File: src/rtl/stopwatch_core_if.sv
// Key-pulse inputs and BCD display outputs of the stopwatch core.
// master drives the keys and observes the display; slave is the core itself.
interface stopwatch_core_if;
    logic        start_stop;
    logic        clear;
    logic        lap;
    logic [23:0] disp_bcd;
    logic        running;
    logic        lap_active;
    logic        wrap;

    modport master (
        output start_stop, clear, lap,
        input  disp_bcd, running, lap_active, wrap
    );

    modport slave (
        input  start_stop, clear, lap,
        output disp_bcd, running, lap_active, wrap
    );
endinterface

File: src/rtl/stopwatch_core.sv
// MM:SS.cc stopwatch: centisecond prescaler, BCD cascade, IDLE/RUN/PAUSE/LAP control.
// Outputs registered one edge after the key pulse; no backpressure, pulses are never queued.
module stopwatch_core #(
    parameter int unsigned TICK_DIV = 500000
) (
    input  logic             CLOCK_50,
    input  logic             reset,
    stopwatch_core_if.slave  sw
);

    localparam int unsigned    PW         = (TICK_DIV > 1) ? $clog2(TICK_DIV) : 1;
    localparam logic [PW-1:0]  PRESC_LAST = PW'(TICK_DIV - 1);
    localparam logic [23:0]    TIME_MAX   = 24'h595999;

    typedef enum logic [1:0] {
        S_IDLE  = 2'd0,
        S_RUN   = 2'd1,
        S_PAUSE = 2'd2,
        S_LAP   = 2'd3
    } state_t;

    state_t        state_q, state_d;
    logic [PW-1:0] presc_q, presc_d;
    logic [23:0]   time_q, time_d;
    logic [23:0]   lap_q, lap_d;
    logic          running_q, running_d;
    logic          lap_active_q, lap_active_d;
    logic          wrap_q, wrap_d;

    logic          counting;
    logic          tick;

    // Digit order, low to high: cs_o, cs_t, sec_o, sec_t, min_o, min_t.
    function automatic logic [23:0] bcd_inc(input logic [23:0] t);
        logic [23:0] r;
        logic        carry;
        logic [3:0]  lim;
        r     = t;
        carry = 1'b1;
        for (int i = 0; i < 6; i++) begin
            lim = (i == 3 || i == 5) ? 4'd5 : 4'd9;
            if (carry) begin
                if (r[i*4 +: 4] >= lim) begin
                    r[i*4 +: 4] = 4'd0;
                end else begin
                    r[i*4 +: 4] = r[i*4 +: 4] + 4'd1;
                    carry       = 1'b0;
                end
            end
        end
        return r;
    endfunction

    assign counting = (state_q == S_RUN) || (state_q == S_LAP);
    assign tick     = counting && (presc_q == PRESC_LAST);

    always_comb begin
        state_d = state_q;
        presc_d = presc_q;
        time_d  = time_q;
        lap_d   = lap_q;
        wrap_d  = 1'b0;

        if (sw.clear) begin
            state_d = S_IDLE;
            presc_d = '0;
            time_d  = '0;
            lap_d   = '0;
        end else begin
            if (counting) begin
                presc_d = tick ? '0 : presc_q + 1'b1;
            end
            if (tick) begin
                time_d = bcd_inc(time_q);
                wrap_d = (time_q == TIME_MAX);
            end

            // start_stop outranks lap; a dropped lap pulse is simply lost.
            unique case (state_q)
                S_IDLE: begin
                    if (sw.start_stop) state_d = S_RUN;
                end
                S_RUN: begin
                    if (sw.start_stop) begin
                        state_d = S_PAUSE;
                    end else if (sw.lap) begin
                        state_d = S_LAP;
                        lap_d   = time_q;
                    end
                end
                S_LAP: begin
                    if (sw.start_stop)  state_d = S_PAUSE;
                    else if (sw.lap)    state_d = S_RUN;
                end
                S_PAUSE: begin
                    if (sw.start_stop) state_d = S_RUN;
                end
            endcase
        end

        running_d    = (state_d == S_RUN) || (state_d == S_LAP);
        lap_active_d = (state_d == S_LAP);
    end

    always_ff @(posedge CLOCK_50) begin
        if (reset) begin
            state_q      <= S_IDLE;
            presc_q      <= '0;
            time_q       <= '0;
            lap_q        <= '0;
            running_q    <= 1'b0;
            lap_active_q <= 1'b0;
            wrap_q       <= 1'b0;
        end else begin
            state_q      <= state_d;
            presc_q      <= presc_d;
            time_q       <= time_d;
            lap_q        <= lap_d;
            running_q    <= running_d;
            lap_active_q <= lap_active_d;
            wrap_q       <= wrap_d;
        end
    end

    assign sw.disp_bcd   = lap_active_q ? lap_q : time_q;
    assign sw.running    = running_q;
    assign sw.lap_active = lap_active_q;
    assign sw.wrap       = wrap_q;

endmodule

File: src/flat_wrapper.sv
// flat-port wrapper written by rule: the top's interface ports become plain ports
module stopwatch_core_flat 
#(
    parameter int unsigned TICK_DIV = 500000
)
  (CLOCK_50, reset, sw_start_stop, sw_clear, sw_lap, sw_disp_bcd, sw_running, sw_lap_active, sw_wrap);
  stopwatch_core_if sw_i ();
  input  logic CLOCK_50;
  input  logic reset;
  input wire logic [$bits(sw_i.start_stop)-1:0] sw_start_stop;
  input wire logic [$bits(sw_i.clear)-1:0] sw_clear;
  input wire logic [$bits(sw_i.lap)-1:0] sw_lap;
  output wire logic [$bits(sw_i.disp_bcd)-1:0] sw_disp_bcd;
  output wire logic [$bits(sw_i.running)-1:0] sw_running;
  output wire logic [$bits(sw_i.lap_active)-1:0] sw_lap_active;
  output wire logic [$bits(sw_i.wrap)-1:0] sw_wrap;
  assign sw_i.start_stop = sw_start_stop;
  assign sw_i.clear = sw_clear;
  assign sw_i.lap = sw_lap;
  assign sw_disp_bcd = sw_i.disp_bcd;
  assign sw_running = sw_i.running;
  assign sw_lap_active = sw_i.lap_active;
  assign sw_wrap = sw_i.wrap;
  stopwatch_core #(.TICK_DIV(TICK_DIV)) u_core (.CLOCK_50(CLOCK_50), .reset(reset), .sw(sw_i));
endmodule
File: config.mk
export PLATFORM = ihp-sg13g2
export DESIGN_NAME = stopwatch_core_flat
export DESIGN_NICKNAME = d
export VERILOG_FILES = /design/src/rtl/stopwatch_core_if.sv /design/src/rtl/stopwatch_core.sv /design/src/flat_wrapper.sv
export SDC_FILE = /design/constraint.sdc
export NUM_CORES = 1
export LEC_CHECK = 0
export BUFFER_PORTS_ARGS = -buffer_cell sg13g2_buf_4
export CAP_MARGIN = 10
export CORE_MARGIN = 24
export CORE_UTILIZATION = 50
export CTS_CLUSTER_DIAMETER = 150
export DETAILED_ROUTE_END_ITERATION = 6
export PLACE_DENSITY = 0.71
export SETUP_SLACK_MARGIN = 0.3
export SYNTH_ARGS = -nofsm -noshare
export SYNTH_HDL_FRONTEND = slang
export SYNTH_SLANG_ARGS = --single-unit
File: constraint.sdc
create_clock -name CLOCK_50 -period 1.7 [get_ports CLOCK_50]
set_clock_uncertainty 0.1 [all_clocks]
set_input_delay 0.085 -clock CLOCK_50 [delete_from_list [all_inputs] [get_ports CLOCK_50]]
set_output_delay 0.085 -clock CLOCK_50 [all_outputs]
set_load 0.1 [all_outputs]
==> impl_metrics.json, run 1 <==
{
  "drc": 0,
  "metal4_length_um": 432,
  "vias": 3279,
  "synth_cell_types": 34,
  "cts_tree": "done",
  "syn-mean-instance-area_um2": 16.2,
  "avgViaCountPerCell": 5.61,
  "finalSetupViolCount": 0,
  "worst_setup_path_end_kind": "flip-flop",
  "ant_nets": 0,
  "grt_pass1_wl_um": 20200,
  "syn-cell-area_mm2": 0.00680,
  "drv_fanout": 1,
  "grtUsageTotal_pct": 6.49,
  "drv_cap": 0,
  "synthFlopType": "dfrbpq_1",
  "wl_metal2_um": 7100,
  "p_total_w": 0.00344,
  "start_util_pct": 51.4,
  "core_area_mm2": 0.0132,
  "place_congestion": 0.456,
  "num_antenna_cells": 0,
  "synth.area.top_cells": "dfrbpq_1 48%, nand2_1 7.5%, a21oi_1 6.4%",
  "globalRoute.totalOverflow": 0,
  "dr_wl_metal3_um": 4710,
  "cts-root-buf": "buf_4",
  "max_freq_ghz": 0.736,
  "final_common_cell": "nand2_1",
  "start_kind": "flip-flop",
  "dr.pass1.iters": 4,
  "die_area_mm2": 0.0271,
  "slew_headroom_pct": 90.6,
  "clockBufferDepth": 2,
  "slew_violations": 0,
  "status": "finished, violations left",
  "critPathArrivalTime_ps": 1470,
  "yosysTopAreaCellShare_pct": 48.2,
  "tightest_slew_ps": 235,
  "antenna_found_initial": 0,
  "power.density_mw_per_mm2": 406,
  "wl_per_cell_um": 20.9,
  "cts.clk_slew.worst_paths_ps": 30,
  "wl_um": 12200,
  "place_hpwl_um": 9010,
  "crit_type": "reg2reg",
  "first_global_vias": 3293,
  "yosys.area.top_type": "dfrbpq_1",
  "max-vdd-ir-drop_uv": 8980,
  "die_w_um": 165,
  "tapCellCount": 0,
  "grt_setup_unrepaired": "yes",
  "fin_setup_tns_ps": 0,
  "clock-sinks": 67,
  "fin_nets": 577,
  "final_cell_mix": "70 x nand2_1, 67 x tiehi, 62 x dfrbpq_1",
  "synth_seq_area_share_pct": 48.2,
  "power.leakage_nw": 339,
  "min_path_type": "reg2reg",
  "insertion_delay_ps": 330,
  "dp_slack_ps": 213,
  "port_buffers": 29,
  "yosysWarnings": 1,
  "syn_inst": 419,
  "drt_iter0_drc": 178,
  "core.rowCount": 30,
  "fp.dieH_um": 165,
  "fin_crit_ps": 1360,
  "finalHoldViolCount": 0,
  "io_pins": 32,
  "layout-drive-gt1-share_pct": 12.1,
  "cp.required_ps": 1810,
  "fin_crit_sh_pct": 79.9,
  "crit_fanout": 7,
  "grt_max_degree": 17,
  "layout_setup_ws_ps": 341,
  "violations": "max-fanout violations",
  "syn_to_final_growth_pct": 24.6,
  "yosys_register_bits": 67,
  "htree_levels": 4,
  "cts-buffers-inserted": 17
}
timing repair:
action / in CTS / in global routing
endpoints found under the setup margin: 30 / 52
endpoints found under the hold margin: 7 / 0
gates resized for setup: 8 / 11
pin swaps: 0 / 16
setup buffers: 1 / 23
hold buffers: 6 / 0
metal layers:
| layer | vias to the layer above | part of all wire (%) | track usage (%) |
|---|---|---|---|
| Metal4 | 0 | 3.5 | 0 |
| Metal1 | 1752 | - | - |
| Metal2 | 1454 | 58 | 17.9 |
| Metal5 | - | 0 | 0 |
| Metal3 | 73 | 38 | 9.10 |
logic make-up after synthesis:
logic type | share of synthesized area [%]
compound gates | 10.7
mux | 4.27
other cells | 0.213
buf+inv | 6.69
flops | 48.2
xor+xnor | 4.27
simple gates | 25.6
critical path, stage by stage (launching register included):
cell and delay [ps]:
dfrbpq_2 210, and4_1 190, and3_2 190, nand4_1 100
buf_4 130, buf_1 120, o21ai_1 110, a21oi_1 80
through the flow:
| step | cells | instance area, µm² | utilization, % | hold slack (ps) |
|---|---|---|---|---|
| after floorplan | 486 | 7390 | - | 102 |
| after CTS | 562 | 8240 | 62.3 | 200 |
| after detailed placement | 523 | 7620 | 57.6 | 181 |
| after global placement | 523 | 7620 | 57.6 | 177 |
| final | 585 | 8480 | 64.1 | 198 |
| after global routing | 585 | 8480 | 64.1 | 222 |
registers in the layout (all words and copies together), names as in the netlist:
name and cells:
u_core.sw.running 1, u_core.sw.wrap 1, u_core.presc_q 19, u_core.time_q 22, u_core.state_q 1, u_core.sw.lap_active 1, u_core.lap_q 22
synthesized netlist by cell type (8+ instances only):
master / count
nor4_1: 8
mux2_1: 16
dfrbpq_1: 67
inv_1: 9
buf_1: 18
nor2_1: 34
nand2_1: 70
xnor2_1: 8
nand3_1: 10
o21ai_1: 31
nand4_1: 20
xor2_1: 12
a21oi_1: 48
final timing paths:
| kind | from | end | slack, ps | cells after the start |
|---|---|---|---|---|
| setup / recovery | u_core.sw.running$_SDFF_PP0_ | u_core.time_q[19]$_SDFFE_PP0P_ | 340 | 7 |
| hold / removal | u_core.lap_q[2]$_SDFFE_PP0P_ | u_core.lap_q[2]$_SDFFE_PP0P_ | 200 | 2 |
| setup reg to reg | u_core.sw.running$_SDFF_PP0_ | u_core.time_q[19]$_SDFFE_PP0P_ | 340 | 7 |
| hold reg to reg | u_core.lap_q[2]$_SDFFE_PP0P_ | u_core.lap_q[2]$_SDFFE_PP0P_ | 200 | 2 |
where the power goes:
part / switching (W) / internal, W
clock: 0.000477 / 0.000744
combinational: 0.0000587 / 0.0000244
sequential: 0.00000193 / 0.00213
layout make-up:
class,instances,area (µm²)
Timing Repair Buffer,100,1070
Clock inverter,13,70.8
Inverter,9,49.0
Sequential cell,67,3290
Clock buffer,19,406
Tie cell,69,501
Fill cell,687,4750
Multi-Input combinational cell,308,3080
Note: power is estimated with default switching activity, not from simulation.
==> inputs of run 2 (changes only) <==
--- a/config.mk
+++ b/config.mk
@@ -11,7 +11,7 @@
 export CORE_UTILIZATION = 50
 export CTS_CLUSTER_DIAMETER = 150
 export DETAILED_ROUTE_END_ITERATION = 6
-export PLACE_DENSITY = 0.71
+export PLACE_DENSITY = 0.74
 export SETUP_SLACK_MARGIN = 0.3
 export SYNTH_ARGS = -nofsm -noshare
 export SYNTH_HDL_FRONTEND = slang
==> constraint.sdc (replaced) <==
create_clock -name CLOCK_50 -period 1.2 [get_ports CLOCK_50]
set_clock_uncertainty 0.1 [all_clocks]
set_input_delay 0.06 -clock CLOCK_50 [delete_from_list [all_inputs] [get_ports CLOCK_50]]
set_output_delay 0.06 -clock CLOCK_50 [all_outputs]
set_load 0.1 [all_outputs]
==> impl_metrics.json, run 2 (synthesis gave the netlist of run 1 again) <==
{
  "final_cell_mix": "67 x tiehi, 63 x buf_1, 61 x buf_8",
  "max_freq_ghz": 0.755,
  "crit_chain": "and4_1, and3_2, nand4_1, buf_4, or4_1, a21oi_2",
  "p_int_w": 0.00412,
  "place_hpwl_um": 9640,
  "dp_slack_ps": -90.3,
  "dr.pass1.iters": 4,
  "antenna_found_initial": 0,
  "dp_cells": 573,
  "wl_per_cell_um": 22.6,
  "avgViaCountPerCell": 5.68,
  "combPwrFrac_pct": 3.2,
  "drc": 0,
  "ant_nets": 0,
  "drv_cap": 0,
  "p_sw_share_pct": 15.6,
  "final_common_cell": "tiehi",
  "fin_setup_tns_ps": -2130,
  "core_area_mm2": 0.0132,
  "grt_setup_unrepaired": "yes",
  "switching_power_w": 0.000763,
  "hold_buffers": 3,
  "wl_um": 14300,
  "drv_fanout": 1,
  "cts.clk_slew.worst_paths_ps": 30,
  "cpPeakStageDelay_ps": 200,
  "final_core_util_pct": 75.7,
  "fin_crit_sh_pct": 110,
  "crit_fanout": 7,
  "status": "finished, violations left",
  "die_w_um": 165,
  "cp_slowest_cell": "dfrbpq_2",
  "drt_iter0_drc": 250,
  "first_global_vias": 3487,
  "min_path_type": "in2reg",
  "power.leakage_nw": 293,
  "tapCellCount": 0,
  "path_buf_inv": 1,
  "rr_startpoint": "u_core.sw.running$_SDFF_PP0_",
  "cp.required_ps": 1300,
  "layout_setup_ws_ps": -124,
  "io_pins": 32,
  "stdcell_count": 632,
  "tightest_slew_ps": 229,
  "reg2reg_setup_slack_ps": -120,
  "slew_headroom_pct": 90.9,
  "start_util_pct": 51.4,
  "core.rowCount": 30,
  "insertion_delay_ps": 330,
  "seqPwrFrac_pct": 62.0,
  "largestRegisters": "u_core.lap_q: 22 flops, u_core.time_q: 22 flops, u_core.presc_q: 19 flops",
  "crit_family": "simple AND/OR/NAND/NOR gates",
  "htree_levels": 4,
  "syn_to_final_growth_pct": 47.1,
  "path_depth": 6,
  "fin_crit_ps": 1320,
  "layout-drive-gt1-share_pct": 34.7,
  "vias": 3589,
  "fin_nets": 626,
  "globalRoute.totalOverflow": 0,
  "cts_tree": "done",
  "clockBufferDepth": 2,
  "clockPowerShare_pct": 34.8,
  "startpoint": "u_core.sw.running$_SDFF_PP0_",
  "cts-root-buf": "buf_4",
  "grt_pass1_wl_um": 22000,
  "fill_cells": 539,
  "port_buffers": 29,
  "finalHoldViolCount": 1,
  "violations": "negative hold slack, max-fanout violations, negative setup slack",
  "grtUsageTotal_pct": 7.15,
  "slew_violations": 0,
  "place_congestion": 0.455,
  "worst_setup_path_end_kind": "flip-flop",
  "crit_path_end": "u_core.time_q[1]$_SDFFE_PP0P_",
  "rr_endpoint": "u_core.time_q[1]$_SDFFE_PP0P_",
  "finalSetupViolCount": 34,
  "grt_max_degree": 17,
  "cts-buffers-inserted": 17,
  "crit_type": "reg2reg",
  "hold_slack_ps": -18.8,
  "max-vdd-ir-drop_uv": 8870,
  "start_kind": "flip-flop",
  "r2r_cells": 6,
  "fp.dieH_um": 165,
  "clock-sinks": 67,
  "critPathArrivalTime_ps": 1420,
  "die_area_mm2": 0.0271,
  "num_antenna_cells": 0,
  "power.density_mw_per_mm2": 488
}
## run 2: cell types whose count changed in the layout (fill, tap and decap cells not counted), moves of 17 or more
cell     previous run  this run
buf_8              18        61
buf_2               3        20
buf_4              36        12
a21oi_1            48        24
nand2_2             0        52
nand2_1            70        18
a21oi_2             0        24
## run 2: worst register-to-register path, stage by stage, from the launching register on
cell and delay, ps:
dfrbpq_2 200, and4_1 160, and3_2 170, nand4_1 150, buf_4 130, or4_1 190, a21oi_2 90
## run 2: layout make-up
type                            instances  area [µm²]  area share [%]
Timing Repair Buffer                  149        2230            22.2
Multi-Input combinational cell        308        3470            34.7
Inverter                                9        50.8           0.507
Clock inverter                         13        70.8           0.707
Clock buffer                           17         392            3.91
Tie cell                               69         501            5.00
Sequential cell                        67        3300            33.0
## run 2: metrics by stage
stage	cell area, µm²	power [W]
finish	10000	0.00488
global route	10000	0.00502
CTS	9370	0.00489
detailed placement	8270	0.00317
global placement	8270	0.00317
floorplan	7620	0.00314
## run 2: how the worst min path moves through the flow
stage | startpoint | to | slack [ps] | cells past startpoint
floorplan | sw_lap | u_core.sw.lap_active$_SDFF_PP0_ | 80 | 2
global placement | sw_lap | u_core.sw.lap_active$_SDFF_PP0_ | 160 | 3
detailed placement | sw_lap | u_core.sw.lap_active$_SDFF_PP0_ | 170 | 3
CTS | reset | u_core.sw.wrap$_SDFF_PP0_ | -40 | 6
global route | reset | u_core.sw.wrap$_SDFF_PP0_ | -40 | 6
finish | reset | u_core.sw.wrap$_SDFF_PP0_ | -20 | 6
## run 2: what timing repair did
action                                 CTS  global route
setup endpoints to repair               83            87
gates resized for setup                 77            84
setup buffers                           12            14
pin swaps                               37            50
endpoints found under the hold margin    6             1
## run 2: routing by layer
metal / GRT usage (%) / part of all wire [%] / wire (µm) / vias up
Metal5: 0 / 0 / 0 / -
Metal4: 0.0677 / 5.2 / 741 / 0
Metal2: 20.5 / 59 / 8380 / 1618
Metal3: 9.35 / 36 / 5140 / 123
Metal1: - / - / - / 1848
## run 2: power by group through the flow
stage	Clock (W)	Combinational, W	Sequential (W)
after CTS	0.00174	0.000126	0.00302
after detailed placement	0	0.000112	0.00306
after global placement	0	0.000111	0.00306
after floorplan	0	0.0000796	0.00306
final	0.00170	0.000156	0.00303
after global routing	0.00183	0.000171	0.00302
==> inputs of run 3 (changes only) <==
--- a/config.mk
+++ b/config.mk
@@ -11,7 +11,7 @@
 export CORE_UTILIZATION = 50
 export CTS_CLUSTER_DIAMETER = 150
 export DETAILED_ROUTE_END_ITERATION = 6
-export PLACE_DENSITY = 0.74
+export PLACE_DENSITY = 0.81
 export SETUP_SLACK_MARGIN = 0.3
 export SYNTH_ARGS = -nofsm -noshare
 export SYNTH_HDL_FRONTEND = slang
==> impl_metrics.json, run 3 (synthesis gave the netlist of run 1 again) <==
{
  "crit_fanout": 8,
  "worst_setup_path_end_kind": "flip-flop",
  "wl_per_cell_um": 26.0,
  "core.rowCount": 30,
  "final_core_util_pct": 77.8,
  "dr_wl_metal3_um": 5680,
  "holdPathEnd": "u_core.sw.wrap$_SDFF_PP0_",
  "min_path_type": "in2reg",
  "final_common_cell": "tiehi",
  "grt_max_degree": 17,
  "power.density_mw_per_mm2": 477,
  "slew_violations": 0,
  "syn_to_final_growth_pct": 51.3,
  "final_area_mm2": 0.0103,
  "cts-root-buf": "buf_4",
  "cts_tree": "done",
  "layout-drive-gt1-share_pct": 33.1,
  "antenna_found_initial": 0,
  "drt_iter0_drc": 363,
  "io_pins": 32,
  "cts.clk_slew.worst_paths_ps": 40,
  "status": "finished, violations left",
  "seqCellArea_mm2": 0.00329,
  "vias": 3876,
  "drv_fanout": 1,
  "start_util_pct": 51.4,
  "fin_setup_tns_ps": -4650,
  "cp.required_ps": 1330,
  "final_cell_mix": "67 x tiehi, 62 x dfrbpq_1, 60 x buf_1",
  "tapCellCount": 0,
  "rr_endpoint": "u_core.time_q[3]$_SDFFE_PP0P_",
  "topRoutingLayerUsed": "Metal5",
  "fin_crit_sh_pct": 115,
  "min_path_cells": 6,
  "finalHoldViolCount": 0,
  "wl_um": 16600,
  "dr.pass1.iters": 4,
  "insertion_delay_ps": 340,
  "avgViaCountPerCell": 6.06,
  "fp.dieH_um": 165,
  "tightest_slew_ps": 243,
  "fin_crit_ps": 1380,
  "clockBufferDepth": 2,
  "critPathArrivalTime_ps": 1510,
  "max_freq_ghz": 0.726,
  "grtUsageTotal_pct": 8.05,
  "power.leakage_nw": 291,
  "core_area_mm2": 0.0132,
  "wl_metal2_um": 9450,
  "first_global_vias": 3632,
  "slew_headroom_pct": 90.3,
  "drc": 0,
  "start_kind": "flip-flop",
  "htree_levels": 4,
  "place_congestion": 0.467,
  "reg2reg_setup_slack_ps": -180,
  "cts-buffers-inserted": 17,
  "placed_cell_area_mm2": 0.00828,
  "drv_cap": 0,
  "r2r_cells": 9,
  "crit_type": "reg2reg",
  "place_hpwl_um": 9930,
  "die_w_um": 165,
  "layout_setup_ws_ps": -178,
  "violations": "max-fanout violations, negative setup slack",
  "ant_nets": 0,
  "fill_cells": 488,
  "finalSetupViolCount": 52,
  "num_antenna_cells": 0,
  "grt_setup_unrepaired": "yes",
  "fin_nets": 634,
  "grt_pass1_wl_um": 24400,
  "rr_startpoint": "u_core.presc_q[12]$_SDFFE_PP0P_",
  "globalRoute.totalOverflow": 0,
  "largestRegisters": "u_core.lap_q: 22 flops, u_core.time_q: 22 flops, u_core.presc_q: 19 flops",
  "multi_input_area_mm2": 0.00342,
  "metal4_length_um": 1450,
  "clock-sinks": 67,
  "max-vdd-ir-drop_uv": 9070,
  "die_area_mm2": 0.0271,
  "port_buffers": 29,
  "hold_start": "reset",
  "hold_buffers": 4
}
[run 3: cell types whose count changed in the layout (fill, tap and decap cells not counted), moves of 14 or more]
cell	previous run	this run
buf_16	7	21
buf_2	20	34
buf_8	61	44
nand2_1	18	34
nand2_2	52	36
[run 3: metrics by stage]
stage	total power (W)	cells	hold WS (ps)	worst slack, ps
3_5_place_dp	0.00317	577	167	-122
2_1_floorplan	0.00314	486	76.9	-281
5_1_grt	0.00505	640	-10.4	-239
6_report	0.00491	640	3.34	-178
4_1_cts	0.00488	631	-42.5	-70.4
3_3_place_gp	0.00317	577	155	-84.8
[run 3: power breakdown]
group          total, W  internal (W)  switching (W)
combinational  0.000157     0.0000547       0.000102
sequential      0.00302       0.00302     0.00000149
clock           0.00172       0.00104       0.000687
[run 3: worst max path at each step]
stage	startpoint	to	slack, ps	cells after the start
3_3_place_gp	u_core.presc_q[12]$_SDFFE_PP0P_	u_core.time_q[10]$_SDFFE_PP0P_	-80	8
2_1_floorplan	u_core.sw.running$_SDFF_PP0_	u_core.time_q[16]$_SDFFE_PP0P_	-280	7
3_5_place_dp	u_core.presc_q[12]$_SDFFE_PP0P_	u_core.time_q[14]$_SDFFE_PP0P_	-120	7
5_1_grt	u_core.presc_q[12]$_SDFFE_PP0P_	u_core.presc_q[16]$_SDFFE_PP0P_	-240	9
4_1_cts	u_core.presc_q[2]$_SDFFE_PP0P_	u_core.time_q[9]$_SDFFE_PP0P_	-70	6
6_report	u_core.presc_q[12]$_SDFFE_PP0P_	u_core.time_q[3]$_SDFFE_PP0P_	-180	9
[run 3: timing repair]
action                     in CTS  in global routing
pin swaps                      37                 31
setup buffers                  20                  9
hold endpoints to repair        7                  1
resized for setup             118                 49
setup endpoints to repair      84                 89
[run 3: area by class of cell]
type / count / area share (%)
clock inverter: 13 / 0.687
sequential: 67 / 32.0
timing repair buffer: 157 / 24.9
multi-input combinational: 308 / 33.2
inverter: 9 / 0.511
clock buffer: 17 / 3.81
tie: 69 / 4.87
[run 3: routing by layer]
| layer | GRT usage [%] | vias to the layer above |
|---|---|---|
| Metal1 | - | 1873 |
| Metal2 | 23.4 | 1777 |
| Metal3 | 9.94 | 219 |
| Metal4 | 0.508 | 7 |
| Metal5 | 0 | - |
[run 3: critical path, stage by stage (launching register included)]
cell and delay, ps:
dfrbpq_1 180, nand2b_1 100, nor4_2 170, buf_2 130, buf_1 70, nand4_1 110
buf_4 130, buf_1 80, nand2b_1 90, a21o_1 110
